--- config.mk ---
export PLATFORM = asap7
export DESIGN_NAME = writeback_regfile
export DESIGN_NICKNAME = d
export VERILOG_FILES = /design/src/rtl/regfile_pkg.sv /design/src/rtl/wb_scoreboard.sv /design/src/rtl/writeback_regfile.sv
export SDC_FILE = /design/constraint.sdc
export NUM_CORES = 2
export LEC_CHECK = 0
export ABC_AREA = 1
export BUFFER_PORTS_ARGS = -buffer_cell BUFx3_ASAP7_75t_R
export CORE_ASPECT_RATIO = 0.7
export CORE_MARGIN = 1
export CORE_UTILIZATION = 57
export CORNER = TC
export CTS_CLUSTER_DIAMETER = 25
export CTS_CLUSTER_SIZE = 14
export DETAILED_ROUTE_END_ITERATION = 8
export PLACE_DENSITY = 0.77
export RECOVER_POWER = 100
export SETUP_SLACK_MARGIN = 5.0
export SLEW_MARGIN = 5
export SYNTH_ARGS = -nofsm -noshare
export SYNTH_HDL_FRONTEND = slang
export SYNTH_SLANG_ARGS = --single-unit
export TNS_END_PERCENT = 1
--- constraint.sdc ---
# times in ps, capacitances in fF
create_clock -name clk -period 1480 [get_ports clk]
set_input_delay 74 -clock clk [delete_from_list [all_inputs] [get_ports clk]]
set_output_delay 74 -clock clk [all_outputs]
set_load 3 [all_outputs]
--- src/rtl/regfile_pkg.sv ---
// Shared types and constants for the writeback stage: register indices, opcode decode values, WB pipeline entry.
// Pure declarations plus a CMP decode helper; no state.
package regfile_pkg;

  localparam int NUM_REGS  = 16;
  localparam int DATA_W    = 64;
  localparam int CNT_W     = 2;
  localparam int REG_IDX_W = 4;
  localparam logic [DATA_W-1:0] RSP_RESET = 64'h0000_0000_0001_0000;

  typedef logic [REG_IDX_W-1:0] reg_idx_t;

  localparam reg_idx_t REG_RAX = 4'd0;
  localparam reg_idx_t REG_RDX = 4'd2;
  localparam reg_idx_t REG_RSP = 4'd4;

  localparam logic [7:0] OP_CMP_39  = 8'h39;
  localparam logic [7:0] OP_CMP_3B  = 8'h3B;
  localparam logic [7:0] OP_CMP_3D  = 8'h3D;
  localparam logic [7:0] OP_GRP1_81 = 8'h81;
  localparam logic [7:0] OP_GRP1_83 = 8'h83;
  localparam logic [2:0] EXT_CMP    = 3'b111;

  typedef struct packed {
    logic [7:0]        opcode;
    logic [31:0]       opcode_len;
    logic [31:0]       has_ext;
    logic [2:0]        ext_op;
    reg_idx_t          dest;
    reg_idx_t          dest_sp;
    logic              dest_sp_vld;
    logic [DATA_W-1:0] result;
    logic [DATA_W-1:0] result_sp;
  } wb_entry_t;

  // Two-byte opcodes (0F xx) reuse these byte values for unrelated instructions, so only length-1 forms are CMP.
  function automatic logic is_cmp(input wb_entry_t e);
    logic one_byte;
    logic plain_cmp;
    logic grp1_cmp;
    one_byte  = (e.opcode_len == 32'd1);
    plain_cmp = (e.opcode == OP_CMP_39) || (e.opcode == OP_CMP_3B) || (e.opcode == OP_CMP_3D);
    grp1_cmp  = ((e.opcode == OP_GRP1_81) || (e.opcode == OP_GRP1_83)) &&
                (e.has_ext != 32'd0) && (e.ext_op == EXT_CMP);
    return one_byte && (plain_cmp || grp1_cmp);
  endfunction

endpackage

--- src/rtl/wb_scoreboard.sv ---
// Per-register busy counters: reserve at issue, release at commit, all-or-nothing stall on counter overflow.
// Stall and busy are combinational from current counts; counts update on the next edge.
module wb_scoreboard
  import regfile_pkg::*;
(
  input  logic     clk,
  input  logic     rst_n,
  input  logic     rsv_vld,
  input  reg_idx_t rsv_dest,
  input  reg_idx_t rsv_dest_sp,
  input  logic     rsv_dest_sp_vld,
  input  logic     rel_vld,
  input  reg_idx_t rel_dest,
  input  reg_idx_t rel_dest_sp,
  input  logic     rel_dest_sp_vld,
  input  reg_idx_t rd_addr_a,
  input  reg_idx_t rd_addr_b,
  output logic     busy_a,
  output logic     busy_b,
  output logic     stall
);

  localparam int SUM_W = CNT_W + 2;
  localparam logic [SUM_W-1:0] CNT_MAX = SUM_W'((1 << CNT_W) - 1);

  logic [CNT_W-1:0] cnt     [NUM_REGS];
  logic [CNT_W-1:0] cnt_nxt [NUM_REGS];
  logic [SUM_W-1:0] inc     [NUM_REGS];
  logic [SUM_W-1:0] dec     [NUM_REGS];
  logic [SUM_W-1:0] sum     [NUM_REGS];
  logic [NUM_REGS-1:0] over;

  // Both destinations may name the same register, so each side contributes 0..2 per counter.
  always_comb begin
    for (int i = 0; i < NUM_REGS; i++) begin
      inc[i]  = SUM_W'(rsv_vld && (rsv_dest == reg_idx_t'(i))) +
                SUM_W'(rsv_vld && rsv_dest_sp_vld && (rsv_dest_sp == reg_idx_t'(i)));
      dec[i]  = SUM_W'(rel_vld && (rel_dest == reg_idx_t'(i))) +
                SUM_W'(rel_vld && rel_dest_sp_vld && (rel_dest_sp == reg_idx_t'(i)));
      over[i] = ({2'b00, cnt[i]} + inc[i]) > (CNT_MAX + dec[i]);
    end
  end

  assign stall = |over;

  always_comb begin
    for (int i = 0; i < NUM_REGS; i++) begin
      sum[i]     = {2'b00, cnt[i]} + (stall ? SUM_W'(0) : inc[i]);
      cnt_nxt[i] = (sum[i] > dec[i]) ? CNT_W'(sum[i] - dec[i]) : '0;
    end
  end

  always_ff @(posedge clk) begin
    for (int i = 0; i < NUM_REGS; i++) begin
      if (!rst_n) begin
        cnt[i] <= '0;
      end else begin
        cnt[i] <= cnt_nxt[i];
      end
    end
  end

  assign busy_a = |cnt[rd_addr_a];
  assign busy_b = |cnt[rd_addr_b];

endmodule

--- src/rtl/writeback_regfile.sv ---
// Writeback stage: registers execute results, commits them one cycle later into a 16x64 regfile with read bypass.
// One result accepted per cycle, never back-pressured; issue stalls only on busy-counter overflow.
module writeback_regfile
  import regfile_pkg::*;
#(
  parameter logic [DATA_W-1:0] RSP_INIT = RSP_RESET
) (
  input  logic              clk,
  input  logic              reset,
  input  logic              exValidIn,
  input  logic [7:0]        opcodeIn,
  input  logic [31:0]       opcodeLengthIn,
  input  logic [31:0]       hasExtendedOpcodeIn,
  input  logic [2:0]        extendedOpcodeIn,
  input  logic [3:0]        destRegIn,
  input  logic [3:0]        destRegSpecialIn,
  input  logic              destRegSpecialValidIn,
  input  logic [DATA_W-1:0] aluResultIn,
  input  logic [DATA_W-1:0] aluResultSpecialIn,
  input  logic [3:0]        rdAddrA,
  input  logic [3:0]        rdAddrB,
  output logic [DATA_W-1:0] rdDataA,
  output logic [DATA_W-1:0] rdDataB,
  output logic              rdBusyA,
  output logic              rdBusyB,
  input  logic              issueValidIn,
  input  logic [3:0]        issueDestIn,
  input  logic [3:0]        issueDestSpecialIn,
  input  logic              issueDestSpecialValidIn,
  output logic              issueStallOut,
  output logic [63:0]       retiredCountOut
);

  wb_entry_t         ex_d;
  wb_entry_t         wb_q;
  logic              wb_vld;
  logic              commit;
  logic              prim_we;
  logic              sp_we;
  logic [DATA_W-1:0] regs    [NUM_REGS];
  reg_idx_t          rd_addr [2];
  logic [DATA_W-1:0] rd_data [2];
  logic [63:0]       retired;

  always_comb begin
    ex_d             = '0;
    ex_d.opcode      = opcodeIn;
    ex_d.opcode_len  = opcodeLengthIn;
    ex_d.has_ext     = hasExtendedOpcodeIn;
    ex_d.ext_op      = extendedOpcodeIn;
    ex_d.dest        = destRegIn;
    ex_d.dest_sp     = destRegSpecialIn;
    ex_d.dest_sp_vld = destRegSpecialValidIn;
    ex_d.result      = aluResultIn;
    ex_d.result_sp   = aluResultSpecialIn;
  end

  always_ff @(posedge clk) begin
    if (!reset) begin
      wb_vld <= 1'b0;
      wb_q   <= '0;
    end else begin
      wb_vld <= exValidIn;
      wb_q   <= ex_d;
    end
  end

  // Reset low kills the in-flight entry: no write, no release, no retire, no bypass.
  assign commit  = reset && wb_vld;
  assign prim_we = commit && !is_cmp(wb_q);
  assign sp_we   = commit && wb_q.dest_sp_vld;

  // Secondary write is issued last so it wins when both destinations coincide.
  always_ff @(posedge clk) begin
    if (!reset) begin
      for (int i = 0; i < NUM_REGS; i++) begin
        regs[i] <= (i == int'(REG_RSP)) ? RSP_INIT : '0;
      end
    end else begin
      if (prim_we) regs[wb_q.dest]    <= wb_q.result;
      if (sp_we)   regs[wb_q.dest_sp] <= wb_q.result_sp;
    end
  end

  always_ff @(posedge clk) begin
    if (!reset) begin
      retired <= '0;
    end else if (commit) begin
      retired <= retired + 64'd1;
    end
  end

  assign rd_addr[0] = rdAddrA;
  assign rd_addr[1] = rdAddrB;

  always_comb begin
    for (int p = 0; p < 2; p++) begin
      rd_data[p] = regs[rd_addr[p]];
      if (prim_we && (wb_q.dest == rd_addr[p]))  rd_data[p] = wb_q.result;
      if (sp_we && (wb_q.dest_sp == rd_addr[p])) rd_data[p] = wb_q.result_sp;
    end
  end

  assign rdDataA         = rd_data[0];
  assign rdDataB         = rd_data[1];
  assign retiredCountOut = retired;

  wb_scoreboard u_scoreboard (
    .clk             (clk),
    .rst_n           (reset),
    .rsv_vld         (issueValidIn),
    .rsv_dest        (issueDestIn),
    .rsv_dest_sp     (issueDestSpecialIn),
    .rsv_dest_sp_vld (issueDestSpecialValidIn),
    .rel_vld         (commit),
    .rel_dest        (wb_q.dest),
    .rel_dest_sp     (wb_q.dest_sp),
    .rel_dest_sp_vld (wb_q.dest_sp_vld),
    .rd_addr_a       (rdAddrA),
    .rd_addr_b       (rdAddrB),
    .busy_a          (rdBusyA),
    .busy_b          (rdBusyB),
    .stall           (issueStallOut)
  );

endmodule

# Yosys cells after proc, flatten, opt, wreduce, memory -nomap -nowiden
# Memory sizes are Yosys's and may differ from the RTL's.
# Index checks and enable logic that the tools add are counted.
# word_totals
word_cells	385
mem_count	2
ram_bits	1056
register_bits	277
# memory_table
memory	words	word_bits	read_ports	rd_clocked_by_memory_dff	write_ports	line_no	rtl
regs	16	64	2	0	16	writeback_regfile.sv:40	logic [DATA_W-1:0] regs [NUM_REGS];
u_scoreboard.cnt	16	2	18	0	16	wb_scoreboard.sv:26	logic [CNT_W-1:0] cnt [NUM_REGS];
# op_classes
n_lt_le_gt_ge	32
n_bitwise	16
muxes	66
n_reduce_logical	90
eq_ne	71
add_sub_neg	97
# op_table
operator	count
64-bit 2-to-1 mux	6
2-bit by 4-bit adder with 4-bit output	32
4-bit equality test, second input constant	32
64-bit OR reduction	2
1-bit logical AND	75
4-bit 2-to-1 mux	18
1-bit by 1-bit adder with 2-bit output	32
2-bit by 4-bit adder with 4-bit output, first input constant	16
64-bit by 1-bit adder with 64-bit output, second input constant	1
4-bit by 3-bit equality test with 1-bit output, second input constant	16
4-bit by 2-bit > comparator with 1-bit output	16
4-bit > comparator	16
2-bit 2-to-1 mux	32
32-bit by 1-bit equality test with 1-bit output, second input constant	1
4-bit by 2-bit equality test with 1-bit output, second input constant	8
32-bit nonzero test	1
2-bit subtractor	16
8-bit by 6-bit equality test with 1-bit output, second input constant	3
4-bit by 1-bit equality test with 1-bit output, second input constant	4
4-bit equality test	4
8-bit equality test, second input constant	2
4-bit zero test	4
1-bit OR	16
16-bit OR reduction	1
5 further kinds	18

# Depth between registers and ports, before layout
# logic_depth
ltp_word	13
mapped_depth	21
mapped_depth_nobuf	19

# Hierarchy
# From an unflattened synthesis, not the netlist that was laid out.
# hier_totals
cells_unflattened	13977
hier_area_um2	1581.653
# modules_own_cells
module	cells_per_inst	instances	area_each_um2	seq_area_each_um2
writeback_regfile	13018	1	1476.969	379.372
wb_scoreboard	959	1	104.684	9.331

# Worst setup path after synthesis
# No wires, ideal clock.
# synth_path
path_kind	in2reg
start	in reset
end	mem u_scoreboard.cnt[11][1]
path_buffers	3
arrival_time_ps	490.3
required_time_ps	1458.6
slack_ps	968.3
stages	19
cell_sequence	BUFx6f -> INVx5 -> NOR3x2 -> BUFx12f -> NAND3x1 -> NOR2x1 -> NOR2x2 -> NOR2x1 -> NOR2x1 -> NOR2x1 -> NAND2x1 -> NOR2x1 -> NAND3x2 -> BUFx12f -> NOR2x2 -> XOR2x2 -> FAx1 -> XNOR2x2 -> NOR3x1
# synth_rtl
item	line_no	rtl
from (decl)	writeback_regfile.sv:9	input logic reset,
to (decl)	wb_scoreboard.sv:26	

==> reports/results.ini <==
[synthesis]
ys_ff_latch = 1333
synth_nets = 11100
synth_ff_type = DFFHQNx1
synth_cell_types = 45
ys_seq_area_frac = 0.303
synth_area_leaders = DFFHQNx1 30%, OA21x2 9.7%, AO21x1 8.6%, OAI21x1 8.2%, BUFx2 5.9%
synth_area_mm2 = 0.00128
yosysTopAreaCellShare = 0.303
synth.largest_area_cell = DFFHQNx1
synth_warnings = 1
async_reset_ff_frac = 0
synth_area_per_cell_um2 = 0.118
syn_inst = 10900

[placement]
pre_cts_slack_ps = 622
io_buffers = 427
dp_hpwl_um = 23300
dpl.cell_count = 10800
gp_congestion = 0.618
placed_cell_area_mm2 = 0.00127

[sta]
tightest_slew_ps = 842
slew_headroom = -1.63
finalHoldViolCount = 0
finalClockSkew_ps = 22.7
worst_slack_ps = 272
setup_violations = 0
rsz0062_at_grt = false
fin_crit_sh = 0.816
whs_ps = 11.6
tns_ps = 0
maxSlewViolCount = 1191
min_period_ps = 1208
max_clock_freq_mhz = 828

[power_and_ir_drop]
power.leakage_nw = 1250
swShare = 0.257
cell_internal_pwr_mw = 1.99
ir_drop_mv = 1.47
total_power_mw = 2.68
combPwrFrac = 0.157
clockPowerShare = 0.427
power_frac_seq = 0.416
power_density_mw_per_mm2 = 1970
p_sw_mw = 0.689

[routing]
final_antenna_net_count = 0
drc_errors = 0
wl_m3_um = 19300
dr_total_vias = 112000
routed_via_density = 9.62
drt_iter0_drc = 3615
wirelength_um = 42900
m4_wirelength_um = 9140
avgRoutedWirePerCell_um = 3.69
wl_m2_um = 12600
dr.pass1.iters = 6

[clocking]
cts_tree = done
worstSkewPairLatency_ps = 120
cts-root-buf = BUFx16f
clockBufferDepth = 3
clock-sinks = 1333
cts_inserted_buffers = 105
clkSlewWorstSetupHoldPaths_ps = 14
h-tree-depth = 3

[global_routing]
grt_start_max_net_pins = 141
grt_pass1_vias = 97300
grt_pass1_wl_um = 60300
grt.overflow.total = 0
gr-usage-all-layers = 0.201

[finish]
synthToLayoutAreaGrowth_pct = 6.25
nets = 11400
layout_common_cells = 1333 x DFFHQNx1, 1256 x AO21x1, 1219 x OA21x2
diodes = 0
final_util = 0.610
stdcell_count = 11600
final_area_mm2 = 0.00136
drive_gt1_frac = 0.291
final_common_cell = DFFHQNx1

[floorplan]
die_area_mm2 = 0.00245
die_w_um = 58.7
rows = 146
io_pins = 428
die_h_um = 41.7
start_util = 0.575
core_mm2 = 0.00223

[outcome]
violations = capacitance limit, slew limit
outcome = finished with violations

[worst_setup_path]
path_max_fanout = 52
cp-end-kind = register
critPathLaunchType = primary input
worstSetupPathType = in -> reg
required_ps = 1563
crit_arrival_ps = 1291

[worst_hold_path]
min-delay-path-class = in -> reg

[run]
drv_cap = 6

==> kinds of logic after synthesis <==
group | share of synthesized area
AOI/OAI and AO/OA | 0.380
xor gates and xnor gates | 0.00976
adders and majority gates | 0.000636
buffers and inverters | 0.0982
DFF | 0.303
and+or+nand+nor | 0.208
==> sequential cells by signal, indices dropped and copies added, names as in the netlist <==
name,count
u_scoreboard.cnt,32
wb_vld,1
wb_q,212
retiredCountOut,64
regs,1024
==> final timing paths <==
path / depth (start not counted) / slack [ps] / end / start
setup / recovery: 9 / 272 / regs[6][33]$_DFFE_PP_ / reset
setup reg to reg: 6 / 439 / regs[6][33]$_DFFE_PP_ / wb_vld$_SDFF_PN0_
hold reg to reg: 1 / 52 / regs[10][6]$_DFFE_PP_ / regs[10][6]$_DFFE_PP_
hold / removal: 4 / 12 / wb_q[106]$_SDFF_PN0_ / aluResultIn[42]
==> timing repair <==
item                                   CTS  global route
endpoints found under the hold margin  229             0
hold buffers                           664             0
resized for setup                        0             0
setup buffers                            0             0
==> critical path, cell delays in order <==
cell     delay (ps)
BUFx2            14
BUFx2            61
INVx1           143
NOR3x1          195
NAND3x1          49
INVx1           284
OR3x1           135
BUFx2           177
OAI21x1          35
==> power by group through the flow <==
stage	sequential (mW)	clock (mW)	combinational [mW]
6_report	1.12	1.15	0.420
4_1_cts	1.12	1.13	0.411
3_3_place_gp	1.15	0	0.379
5_1_grt	1.11	1.17	0.428
2_1_floorplan	1.13	0	0.321
3_5_place_dp	1.15	0	0.381
==> per-layer routing <==
| metal | track usage | share of wire | up-vias |
|---|---|---|---|
| M2 | 0.455 | 0.29 | 58400 |
| M6 | 0.0000759 | 0.0022 | 8 |
| M4 | 0.0973 | 0.21 | 1825 |
| M1 | - | - | 37900 |
| M3 | 0.386 | 0.45 | 13400 |
| M7 | 0.000292 | 0.00026 | - |
| M5 | 0.0462 | 0.042 | 110 |
==> synthesized netlist by cell type (2+ instances only) <==
library cell,count
OAI21x1,899
BUFx5,4
OR4x1,3
FAx1,4
AO21x1,1256
NOR2x1,786
NAND3x1,58
AND4x1,21
AOI211x1,11
OA22x2,12
AO221x1,504
BUFx3,12
BUFx12f,5
XOR2x2,44
AO32x1,161
BUFx2,1032
NOR3x2,3
INVx1,1018
NOR3x1,33
AND5x1,18
OR5x1,2
XNOR2x1,11
XNOR2x2,21
NAND2x1,805
OR2x2,22
OA211x2,9
NAND3x2,9
NAND2x2,12
OAI22x1,65
AND3x1,257
DFFHQNx1,1333
AOI22x1,140
OA21x2,1219
NOR2x2,20
AND2x2,518
OR3x1,350
INVx2,17
BUFx4f,6
AOI21x1,186
BUFx6f,10
==> final cells by class <==
cell class / instances / area (µm²)
fill: 11300 / 870
multi-input combinational: 7462 / 768
sequential: 1333 / 389
timing repair buffer: 1226 / 98.7
inverter: 1036 / 46.0
clock buffer: 105 / 45.8
tap: 440 / 12.8
clock inverter: 8 / 3.50
No activity file was read; power rests on OpenSTA's default activity.
